--- src/rtl/dmem_dump_ctrl.sv ---
// Data-memory port arbiter: core pass-through plus a
// sequential memory dump engine with valid/ready output.
module dmem_dump_ctrl #(
  parameter int N      = 64,
  parameter int ADDR_W = 5
) (
  input  logic              CLOCK_50,
  input  logic              reset,
  input  logic [N-1:0]      cpu_addr,
  input  logic              cpu_we,
  input  logic [N-1:0]      cpu_wdata,
  output logic              cpu_stall,
  output logic [ADDR_W-1:0] mem_addr,
  output logic              mem_we,
  output logic [N-1:0]      mem_wdata,
  input  logic [N-1:0]      mem_rdata,
  input  logic              dump,
  output logic              dump_valid,
  input  logic              dump_ready,
  output logic [N-1:0]      dump_data,
  output logic [ADDR_W-1:0] dump_index,
  output logic              dump_busy,
  output logic              dump_done
);

  typedef enum logic [2:0] {
    S_IDLE,
    S_ADDR,
    S_CAPT,
    S_SEND,
    S_DONE
  } state_t;

  localparam logic [ADDR_W-1:0] LAST = '1;

  state_t              r_state;
  state_t              w_next;
  logic [ADDR_W-1:0]   r_idx;
  logic                r_dump_q;
  logic [N-1:0]        r_data;
  logic [ADDR_W-1:0]   r_index;
  logic                w_start;
  logic                w_accept;
  logic                w_unused;

  // Only the word-address field of the byte address is used.
  assign w_unused = ^{cpu_addr[N-1:ADDR_W+3],
                      cpu_addr[2:0]};

  assign w_start  = (r_state == S_IDLE) &&
                    dump && !r_dump_q;
  assign w_accept = (r_state == S_SEND) &&
                    dump_ready;

  assign dump_data  = r_data;
  assign dump_index = r_index;

  always_ff @(posedge CLOCK_50 or posedge reset) begin
    if (reset) begin
      r_state  <= S_IDLE;
      r_idx    <= '0;
      r_dump_q <= 1'b0;
      r_data   <= '0;
      r_index  <= '0;
    end else begin
      r_state  <= w_next;
      r_dump_q <= dump;
      if (w_start) begin
        r_idx <= '0;
      end else if (w_accept && r_idx != LAST) begin
        r_idx <= r_idx + 1'b1;
      end
      if (r_state == S_CAPT) begin
        r_data  <= mem_rdata;
        r_index <= r_idx;
      end
    end
  end

  always_comb begin
    w_next     = r_state;
    cpu_stall  = 1'b1;
    mem_addr   = r_idx;
    mem_we     = 1'b0;
    mem_wdata  = cpu_wdata;
    dump_valid = 1'b0;
    dump_busy  = 1'b1;
    dump_done  = 1'b0;
    unique case (r_state)
      S_IDLE: begin
        cpu_stall = 1'b0;
        dump_busy = 1'b0;
        mem_addr  = cpu_addr[ADDR_W+2:3];
        mem_we    = cpu_we;
        if (w_start) begin
          w_next = S_ADDR;
        end
      end
      S_ADDR: begin
        w_next = S_CAPT;
      end
      S_CAPT: begin
        w_next = S_SEND;
      end
      S_SEND: begin
        dump_valid = 1'b1;
        if (dump_ready) begin
          w_next = (r_idx == LAST) ? S_DONE
                                   : S_ADDR;
        end
      end
      S_DONE: begin
        dump_done = 1'b1;
        w_next    = S_IDLE;
      end
      default: begin
        w_next = S_IDLE;
      end
    endcase
  end

endmodule

--- config.mk ---
export PLATFORM = asap7
export DESIGN_NAME = dmem_dump_ctrl
export DESIGN_NICKNAME = d
export VERILOG_FILES = /design/src/rtl/dmem_dump_ctrl.sv
export SDC_FILE = /design/constraint.sdc
export NUM_CORES = 1
export LEC_CHECK = 0
export ABC_CLOCK_PERIOD_IN_PS = 980
export BUFFER_PORTS_ARGS = -buffer_cell BUFx2_ASAP7_75t_R
export CORE_UTILIZATION = 46
export CORNER = WC
export CTS_CLUSTER_DIAMETER = 10
export DETAILED_ROUTE_END_ITERATION = 10
export PLACE_DENSITY = 0.91
export SYNTH_ARGS = -nofsm -noshare
export SYNTH_HDL_FRONTEND = slang
export SYNTH_SLANG_ARGS = --single-unit
--- constraint.sdc ---
# times in ps, capacitances in fF
create_clock -name CLOCK_50 -period 980 [get_ports CLOCK_50]
set_input_delay 147 -clock CLOCK_50 [delete_from_list [all_inputs] [get_ports CLOCK_50]]
set_output_delay 147 -clock CLOCK_50 [all_outputs]
set_load 1 [all_outputs]
==> results of run 1 <==
-- per-layer routing --
metal / vias to the layer above / GRT usage, % / routed length, µm
M2: 1971 / 16.36 / 381
M1: 1442 / - / -
M6: 0 / 0.9299 / 9
M7: - / 0 / 0
M4: 172 / 4.655 / 147
M3: 276 / 13.75 / 478
M5: 48 / 4.660 / 98
-- state kept, by name, summed over array words and instances, names as in the netlist --
| name | count |
|---|---|
| dump_data | 64 |
| dump_index | 5 |
| r_idx | 5 |
| r_state | 3 |
| r_dump_q | 1 |
-- power groups by stage --
stage | Sequential, mW | Combinational, mW | Clock (mW)
final | 0.161 | 0.181 | 0.0489
after global routing | 0.164 | 0.192 | 0.0522
after CTS | 0.161 | 0.183 | 0.0499
after detailed placement | 0.163 | 0.182 | 0
after global placement | 0.162 | 0.179 | 0
after floorplan | 0.158 | 0.143 | 0
-- through the flow --
step | hold slack [ps] | util [%] | area, µm² | instances | power (mW)
finish | 55.31 | 57.67 | 68.95 | 661 | 0.3909
global route | 47.44 | 57.67 | 68.95 | 661 | 0.4081
CTS | 52.09 | 57.67 | 68.95 | 661 | 0.3938
detailed placement | 85.63 | 56.16 | 67.14 | 646 | 0.3450
global placement | 84.66 | 56.16 | 67.14 | 646 | 0.3408
floorplan | 81.08 | - | 60.23 | 499 | 0.3006
-- layout by cell type (no fill, tap or decap) --
| master | instances |
|---|---|
| OA21x2 | 67 |
| AOI22x1 | 1 |
| OR2x2 | 3 |
| NAND2x1 | 68 |
| TIEHIx1 | 78 |
| BUFx10 | 1 |
| DFFASRHQNx1 | 78 |
| AOI21x1 | 5 |
| AO21x1 | 5 |
| BUFx5 | 2 |
| AND2x2 | 3 |
| AND4x1 | 4 |
| INVx1 | 75 |
| OAI21x1 | 3 |
| BUFx2 | 153 |
| OA211x2 | 3 |
| BUFx4 | 9 |
| BUFx8 | 3 |
| INVx4 | 1 |
| AND3x1 | 4 |
| OR4x1 | 1 |
| OR3x1 | 5 |
| INVx3 | 2 |
| NOR2x1 | 7 |
-- final timing paths --
kind,slack (ps),endpoint
min reg2reg,85,dump_index[2]
max reg2reg,533,dump_data[32]
max,361,mem_addr[4]
max in group asynchronous,675,dump_data[9]
min,55,r_dump_q
min in group asynchronous,104,dump_data[60]
-- kinds of logic (layout without fill, tap and decap cells) --
| kind of cell | Yosys count | count (layout) | share of synthesized area [%] |
|---|---|---|---|
| buffers and inverters | 164 | 246 | 17.87 |
| and+or+nand+nor | 95 | 95 | 14.74 |
| AOI/OAI and AO/OA | 84 | 84 | 15.31 |
| DFF | 78 | 78 | 52.00 |
| other | 1 | 78 | 0.07692 |
-- worst max-delay path, delay by kind of cell (launching register included) --
kind                   cells  cell delay [ps]
AO/OA/AOI/OAI              1               41
buffers and inverters      2               79
flip-flops                 1              135
AND/OR/NAND/NOR            1              123
-- cell type report --
| class | instances | area, µm² |
|---|---|---|
| clock buffer | 13 | 1.648 |
| clock inverter | 2 | 0.1604 |
| tap | 80 | 2.333 |
| tie | 78 | 3.412 |
| multi-input combinational | 179 | 17.09 |
| inverter | 76 | 3.353 |
| fill | 574 | 50.61 |
| timing repair buffer | 155 | 11.39 |
| sequential | 78 | 29.57 |
==> run_results.csv, run 1 <==
group,metric,value,unit
setup_path,crit_path_start,"r_state[2]",
clock_tree,holdBufCountCts,0,
sta,period_minus_slack,618.7,ps
clock_tree,clk_pin_slew,34,ps
sta,fin_ws,361.3,ps
setup_path,cp.required,833,ps
global_route,grt_pass1_wl,1835,µm
routing,dr_total_vias,3909,
layout,nets,774,
routing,drtIter0Drc,109,
die,fp.coreArea,119.6,µm²
hold_path,hold_start,"dump",
sta,rsz0062_at_grt,"false",
clock_tree,cts_sinks,78,
setup_path,cp-start-kind,"register",
layout,diodes,0,
die,die_y,13.12,µm
synth,yosysSeqAreaShare,52.00,%
clock_tree,clk_latency,90,ps
global_route,grtUsageTotal,7.980,%
synth,yosysWarnings,1,
pwr,p_int,0.2581,mW
routing,wl,1115,µm
hold_path,holdPathStages,1,
sta,fin_crit_sh,63.13,%
synth,syn_area,56.86,µm²
sta,max_freq,1616,MHz
synth,synth_area_leaders,"DFFASRHQNx1 52%, OA21x2 12%, NAND2x1 10%",
pwr,switchingPower,0.1322,mW
clock_tree,ctsResizeCount,0,
die,start_util,47.56,%
clock_tree,clk_path_buf_depth,2,
clock_tree,cts_root_buffer,"BUFx4",
synth,ys_types,20,
sta,hold_viol,0,
pwr,sw_frac_of_total,33.82,%
die,die_w,13.12,µm
setup_path,worstPathArrival,472,ps
sta,relSlewSlack,31.40,%
synth,yosysMostFrequentCell,"DFFASRHQNx1",
pwr,power_per_cell_area,5669,nW/µm²
run,cap_violations,0,
sta,finalClockSkew,5.642,ps
pwr,power.leakage,590.1,nW
synth,yosysTopAreaCell,"DFFASRHQNx1",
place,dp_slack,468.7,ps
synth,synth_top_area_share,52.00,%
place,io_buffers,152,
routing,drc,0,
routing,avgViaCountPerCell,5.914,
sta,finalSetupTns,0,ps
synth,async_flop_share,100.0,%
routing,drt-wirelength-per-cell,1.687,µm
die,row_count,40,
synth,synth-main-ff-cell,"DFFASRHQNx1",
pwr,ir_drop,2.706,mV
layout,drive_gt1_share,42.51,%
die,ioPinCount,340,
synth,ys_top_cells_by_count,"78 x DFFASRHQNx1, 76 x INVx1, 75 x BUFx2",
synth,yosys_register_bits,78,
setup_path,r2r_cells,5,
hold_path,hold_path.class,"in -> reg",
clock_tree,cts_tree,"built",
setup_path,cp_slowest_cell,"DFFASRHQNx1",
clock_tree,htree_levels,3,
synth,syn_inst,422,
setup_path,end_kind,"primary output",
setup_path,crit_path_cell_trace,"AND3x1 -> INVx1 -> AO21x1 -> BUFx2",
global_route,grt_max_degree,72,
routing,first_pass_iters,3,
die,die-area,172.1,µm²
place,hpwl,869.2,µm
clock_tree,numCtsBuffers,9,
sta,setup_violations,0,
pwr,combPwrFrac,46.3,%
clock_tree,post-cts-setup-buffer-count,0,
setup_path,critPathKind,"reg -> out",
sta,slew_violations,0,
global_route,grt_pass1_vias,3835,
sta,tightest_slew,219.5,ps
pwr,p_seq_share,41.2,%
setup_path,worstPathMaxFanout,13,
layout,area_delta_synth_final,21.26,%
synth,synth_area_per_cell,0.1347,µm²
place,gp_congestion,0.5629,
pwr,p_clk_share,12.5,%
routing,antenna_left,0,
global_route,overflow,0,
status,outcome,"finished, final reports clean",
setup_path,cpPeakStageDelay,135,ps
setup_path,regToRegStartpoint,"r_state[2]",
Note: power is estimated with default switching activity, not from simulation.
==> run 2: changes to the inputs <==
==> config.mk (replaced) <==
export PLATFORM = asap7
export DESIGN_NAME = dmem_dump_ctrl
export DESIGN_NICKNAME = d
export VERILOG_FILES = /design/src/rtl/dmem_dump_ctrl.sv
export SDC_FILE = /design/constraint.sdc
export NUM_CORES = 1
export LEC_CHECK = 0
export ABC_CLOCK_PERIOD_IN_PS = 580
export BUFFER_PORTS_ARGS = -buffer_cell BUFx2_ASAP7_75t_R
export CORE_UTILIZATION = 42
export CORNER = WC
export CTS_CLUSTER_DIAMETER = 10
export DETAILED_ROUTE_END_ITERATION = 10
export PLACE_DENSITY = 0.85
export SYNTH_ARGS = -nofsm -noshare
export SYNTH_HDL_FRONTEND = slang
export SYNTH_SLANG_ARGS = --single-unit
==> constraint.sdc (replaced) <==
# times in ps, capacitances in fF
create_clock -name CLOCK_50 -period 580 [get_ports CLOCK_50]
set_input_delay 87 -clock CLOCK_50 [delete_from_list [all_inputs] [get_ports CLOCK_50]]
set_output_delay 87 -clock CLOCK_50 [all_outputs]
set_load 1 [all_outputs]
==> run 2 against run 1 <==
Clock skew grew 0.40 ps. Die area grew 8.0%. Utilization shrank 4.8 points. Final area grew 0.42%.
==> run_results.csv, run 2 (synthesis results as in run 1) <==
group,metric,value,unit
setup_path,cp-endpoint,"mem_addr[4]",
layout,layout_commonest_cell,"BUFx2",
setup_path,cp.required,493,ps
pwr,power.leakage,594.2,nW
pwr,p_int,0.4352,mW
layout,most-common-layout-cells,"155 x BUFx2, 78 x DFFASRHQNx1, 78 x TIEHIx1",
layout,diodes,0,
sta,fin_crit_sh,89.38,%
setup_path,path_depth,4,
clock_tree,cts_root_buffer,"BUFx4",
pwr,power_per_cell_area,9520,nW/µm²
sta,slew_violations,0,
setup_path,cp-start-kind,"register",
sta,relSlewSlack,33.80,%
pwr,switchingPower,0.2234,mW
die,ioPinCount,340,
sta,max_freq,1929,MHz
global_route,grt_pass1_wl,1769,µm
die,die_w,13.64,µm
sta,fin_hold_ws,19.31,ps
pwr,p_clk_share,12.4,%
routing,drt-wirelength-per-cell,1.678,µm
pwr,combPwrFrac,46.4,%
sta,fin_ws,61.58,ps
setup_path,crit_path_start,"r_state[2]",
setup_path,cp_slowest_cell,"DFFASRHQNx1",
die,row_count,42,
routing,dr_total_vias,3890,
clock_tree,clk_path_buf_depth,2,
clock_tree,clk_latency,91,ps
sta,period_minus_slack,518.4,ps
setup_path,end_kind,"primary output",
clock_tree,numCtsBuffers,9,
setup_path,critPathKind,"reg -> out",
clock_tree,clk_pin_slew,36,ps
routing,wl_m3,480,µm
setup_path,worstPathArrival,431,ps
place,gp_congestion,0.5478,
place,place_inst,650,
sta,finalSetupTns,0,ps
setup_path,crit_path_cell_trace,"AND3x2 -> INVx1 -> AO21x1 -> BUFx2",
global_route,grt_pass1_vias,3831,
setup_path,r2r_cells,5,
layout,nets,775,
die,die-area,185.9,µm²
routing,avgViaCountPerCell,5.832,
run,cap_violations,0,
status,outcome,"finished, final reports clean",
routing,drtIter0Drc,102,
sta,tightest_slew,211.8,ps
setup_path,cp_top_family,"flip-flops",
place,io_buffers,152,
routing,wl,1119,µm
layout,area_delta_synth_final,21.77,%
global_route,grt_max_degree,69,
die,start_util,43.39,%
setup_path,regToRegStartpoint,"r_state[2]",
pwr,ir_drop,2.990,mV
sta,hold_viol,0,
clock_tree,htree_levels,3,
clock_tree,cts_tree,"built",
setup_path,cpPeakStageDelay,134,ps
layout,largest_register_ff_count,64,
sta,setup_violations,0,
pwr,p_seq_share,41.2,%
layout,num-fill-cells,655,
setup_path,worst-path-buf-inv,2,
place,hpwl,849.3,µm
die,die_y,13.64,µm
hold_path,hold_path.class,"in -> async",
routing,m2_length,361,µm
layout,drive_gt1_share,42.88,%
place,dp_slack,128.3,ps
clock_tree,cts_sinks,78,
global_route,overflow,0,
setup_path,r2r-end,"dump_data[13]",
sta,rsz0062_at_grt,"false",
routing,antenna_left,0,
die,fp.coreArea,131.0,µm²
layout,stdcell_count,667,
global_route,grtUsageTotal,7.477,%
setup_path,reg2reg_setup_slack,135,ps
routing,dr_wl_m4,167,µm
pwr,total_power,0.6592,mW
pwr,sw_frac_of_total,33.89,%
sta,finalClockSkew,6.041,ps
setup_path,worstPathMaxFanout,13,
routing,first_pass_iters,3,
routing,drc,0,
[run 2: layout make-up]
cell class	count	area [µm²]	area share (%)
Inverter	76	3.353	4.843
Clock buffer	14	1.648	2.379
Timing Repair Buffer	156	11.56	16.70
Multi-Input combinational cell	179	17.10	24.70
Sequential cell	78	29.57	42.70
Clock inverter	2	0.1458	0.2106
Tap cell	84	2.449	3.538
Tie cell	78	3.412	4.927
[run 2: timing repair]
| action | CTS | global route |
|---|---|---|
| hold buffers | 1 | 0 |
| endpoints found under the hold margin | 1 | 0 |
| setup endpoints to repair | 0 | 1 |
| gates resized for setup | 0 | 1 |
| setup buffers | 0 | 0 |
[run 2: per-stage QoR]
stage	utilization [%]	area [µm²]
after floorplan	-	60.23
after global placement	51.40	67.36
after detailed placement	51.40	67.36
after CTS	52.83	69.23
after global routing	52.84	69.24
final	52.84	69.24
[run 2: how the worst min path moves through the flow]
stage               endpoint  cells past startpoint     startpoint
6_report        dump_data[5]                      2          reset
5_1_grt             r_dump_q                      2           dump
4_1_cts             r_dump_q                      2           dump
3_5_place_dp   dump_index[2]                      1  dump_index[2]
3_3_place_gp   dump_index[2]                      1  dump_index[2]
2_1_floorplan       r_dump_q                      0           dump
[run 2: power groups by stage]
stage,sequential (mW),clock (mW),combinational (mW)
after CTS,0.272,0.0832,0.308
after floorplan,0.266,0,0.241
after global routing,0.276,0.0874,0.324
after detailed placement,0.275,0,0.307
final,0.272,0.0817,0.306
after global placement,0.274,0,0.302
[run 2: routing by layer]
layer | GRT usage [%] | vias to the layer above | share of wire, %
M1 | - | 1445 | -
M2 | 14.59 | 1961 | 32
M3 | 13.32 | 270 | 43
M4 | 4.680 | 174 | 15
M5 | 4.296 | 40 | 8.9
M6 | 0.8062 | 0 | 0.80
M7 | 0 | - | 0
==> run 3: changes to the inputs <==
--- a/config.mk
+++ b/config.mk
@@ -5,13 +5,14 @@
 export SDC_FILE = /design/constraint.sdc
 export NUM_CORES = 1
 export LEC_CHECK = 0
+export ABC_AREA = 1
 export ABC_CLOCK_PERIOD_IN_PS = 580
 export BUFFER_PORTS_ARGS = -buffer_cell BUFx2_ASAP7_75t_R
-export CORE_UTILIZATION = 42
+export CORE_UTILIZATION = 43
 export CORNER = WC
 export CTS_CLUSTER_DIAMETER = 10
 export DETAILED_ROUTE_END_ITERATION = 10
-export PLACE_DENSITY = 0.85
+export PLACE_DENSITY = 0.86
 export SYNTH_ARGS = -nofsm -noshare
 export SYNTH_HDL_FRONTEND = slang
 export SYNTH_SLANG_ARGS = --single-unit
==> constraint.sdc (replaced) <==
# times in ps, capacitances in fF
create_clock -name CLOCK_50 -period 580 [get_ports CLOCK_50]
set_input_delay 29 -clock CLOCK_50 [delete_from_list [all_inputs] [get_ports CLOCK_50]]
set_output_delay 29 -clock CLOCK_50 [all_outputs]
set_load 1 [all_outputs]
==> run 3 against run 2 <==
Die area increased by 0.13%. Worst setup slack better by 39 ps. Combinational power is 7.8% higher. Critical path type unchanged. Synthesized area is 2.5% higher. Synthesized cell count rose by 5.0%. Sequential power fell by 14%. Largest power group unchanged. Register-to-register slack lost 10 ps. First-iteration DRC count is 6.9% lower. Sequential share of layout area fell by 3.5 points. Non-clock buffer count is 70 higher. Largest cell class unchanged. Flip-flop and latch count stayed put.
==> run_results.csv, run 3 <==
group,metric,value,unit
status,outcome,"finished, final reports clean",
pwr,ir_drop,2.488,mV
setup_path,crit_path_cell_trace,"AND2x4 -> BUFx5 -> AND3x1 -> BUFx2",
setup_path,end_kind,"primary output",
layout,largest_register_ff_count,64,
setup_path,cp_top_family,"flip-flops",
routing,dr_total_vias,4589,
layout,multi_input_area,18.11,µm²
pwr,sw_frac_of_total,36.71,%
clock_tree,htree_levels,3,
pwr,switchingPower,0.2376,mW
synth,ys_types,26,
die,row_count,42,
die,die_w,13.64,µm
layout,stdcell_count,753,
global_route,gr-usage-m4,3.149,%
global_route,grt_most_used_layer,"M3",
pwr,combPwrFrac,51.0,%
sta,max_freq,2086,MHz
global_route,grt_pass1_vias,4431,
run,cap_violations,0,
routing,wl,1281,µm
global_route,grt_max_degree,67,
global_route,use_m3,17.90,%
place,hpwl,863,µm
die,fp.coreArea,131.7,µm²
sta,hold_viol,0,
setup_path,cpPeakStageDelay,142,ps
clock_tree,cts_sinks,78,
routing,avgViaCountPerCell,6.094,
synth,yosys_register_bits,78,
sta,relSlewSlack,18.84,%
routing,drtIter0Drc,95,
routing,drt-wirelength-per-cell,1.701,µm
layout,layout_commonest_cell,"BUFx2",
synth,syn_inst,443,
sta,rsz0062_at_grt,"false",
sta,finalSetupTns,0,ps
pwr,p_int,0.4088,mW
place,placed_area,68.63,µm²
setup_path,worstPathArrival,450,ps
clock_tree,cts_tree,"built",
clock_tree,clk_pin_slew,35,ps
layout,fin_util,57.32,%
pwr,power_per_cell_area,8574,nW/µm²
synth,synth_area_leaders,"DFFASRHQNx1 51%, AO21x1 11%, AND3x1 9.8%",
synth,yosysSeqAreaShare,50.71,%
setup_path,cp_slowest_cell,"DFFASRHQNx1",
pwr,p_clk_share,12.6,%
synth,synth_top_area_share,50.71,%
global_route,grtUsageTotal,8.421,%
clock_tree,numCtsBuffers,9,
global_route,grt_pass1_wl,2014,µm
synth,syn_area,58.31,µm²
setup_path,worst-path-buf-inv,2,
layout,num-fill-cells,614,
pwr,power.leakage,695.0,nW
layout,drive_gt1_share,38.57,%
place,place_inst,669,
sta,slew_violations,0,
sta,finalClockSkew,6.262,ps
clock_tree,clk_path_buf_depth,2,
setup_path,worstPathMaxFanout,66,
synth,synth-main-ff-cell,"DFFASRHQNx1",
clock_tree,holdBufCountCts,69,
sta,fin_crit_sh,82.64,%
pwr,p_seq_share,36.3,%
clock_tree,post-cts-setup-buffer-count,0,
hold_path,hold_path.class,"in -> async",
clock_tree,clk_latency,89,ps
layout,regArea,29.57,µm²
routing,first_pass_iters,4,
synth,yosysMostFrequentCell,"DFFASRHQNx1",
pwr,total_power,0.6470,mW
clock_tree,ctsResizeCount,0,
die,start_util,44.29,%
routing,antenna_left,0,
setup_path,cp.required,551,ps
layout,most-common-layout-cells,"222 x BUFx2, 78 x DFFASRHQNx1, 78 x TIEHIx1",
sta,fin_ws,100.7,ps
synth,ys_top_cells_by_count,"78 x DFFASRHQNx1, 76 x INVx1, 75 x BUFx2",
synth,async_flop_share,100.0,%
global_route,overflow,0,
sta,setup_violations,0,
routing,drc,0,
clock_tree,cts_root_buffer,"BUFx4",
layout,area_delta_synth_final,29.43,%
layout,fin_area,75.47,µm²
layout,nets,862,
synth,synth_area_per_cell,0.1316,µm²
sta,tightest_slew,259.7,ps
synth,yosysTopAreaCell,"DFFASRHQNx1",
die,ioPinCount,340,
die,die_y,13.64,µm
synth,yosysWarnings,1,
place,io_buffers,152,
setup_path,critPathKind,"reg -> out",
place,gp_congestion,0.5675,
sta,fin_hold_ws,2.386,ps
global_route,grt_util_m2,16.54,%
die,die-area,186.2,µm²
sta,period_minus_slack,479.3,ps
layout,diodes,0,
setup_path,cp-start-kind,"register",
place,dp_slack,157.8,ps
## run 3: cell count changes in the layout (fill, tap and decap cells not counted), moves of 3 or more
cell and delta:
OR2x2 -3, AND3x1 +62, XOR2x2 +3, OA21x2 -66, BUFx2 +67, AND4x1 -4, AO21x1 +69, OR3x1 -4
NAND2x1 -54, OA211x2 -3, NOR2x1 +9
## run 3: final cells by class
cell class                 instances  area share (%)
tie                               78           4.521
tap                               84           3.246
inverter                          78           4.675
clock buffer                      13           2.183
clock inverter                     2          0.2125
sequential                        78           39.18
timing repair buffer             226           21.99
multi-input combinational        194           24.00
## run 3: kinds of logic after synthesis
kind of cell	count (synthesis)	synth area share (%)
XOR/XNOR	3	0.8252
buffers and inverters	170	18.15
AO/OA/AOI/OAI	83	12.90
flip-flops	78	50.71
other	1	0.07502
AND/OR/NAND/NOR	108	17.33
## run 3: final timing paths
kind / start / end / slack [ps] / cells after the start
hold reg to reg: dump_data[45] / dump_data[45] / 102 / 2
hold / removal: reset / dump_data[7] / 2 / 3
setup reg to reg: r_state[2] / dump_data[11] / 125 / 4
max in group asynchronous: reset / r_dump_q / 391 / 4
min in group CLOCK_50: mem_rdata[28] / dump_data[28] / 8 / 4
setup / recovery: r_state[2] / mem_we / 101 / 4
## run 3: worst register-to-register path: cells and delay by family (launching register included)
family	cells	stage delay, ps
buffers and inverters	1	58
DFF	1	142
and+or+nand+nor	2	193
AOI/OAI and AO/OA	1	31
## run 3: metal layers
metal / vias to the layer above / wire (µm)
M3: 365 / 639
M7: - / 0
M5: 30 / 74
M6: 0 / 5
M4: 183 / 158
M1: 1679 / -
M2: 2332 / 403
## run 3: power groups by stage
stage | clock network, mW | logic, mW | registers (mW)
2_1_floorplan | 0 | 0.253 | 0.230
3_3_place_gp | 0 | 0.315 | 0.238
3_5_place_dp | 0 | 0.320 | 0.239
4_1_cts | 0.0834 | 0.328 | 0.235
5_1_grt | 0.0868 | 0.347 | 0.238
6_report | 0.0816 | 0.330 | 0.235
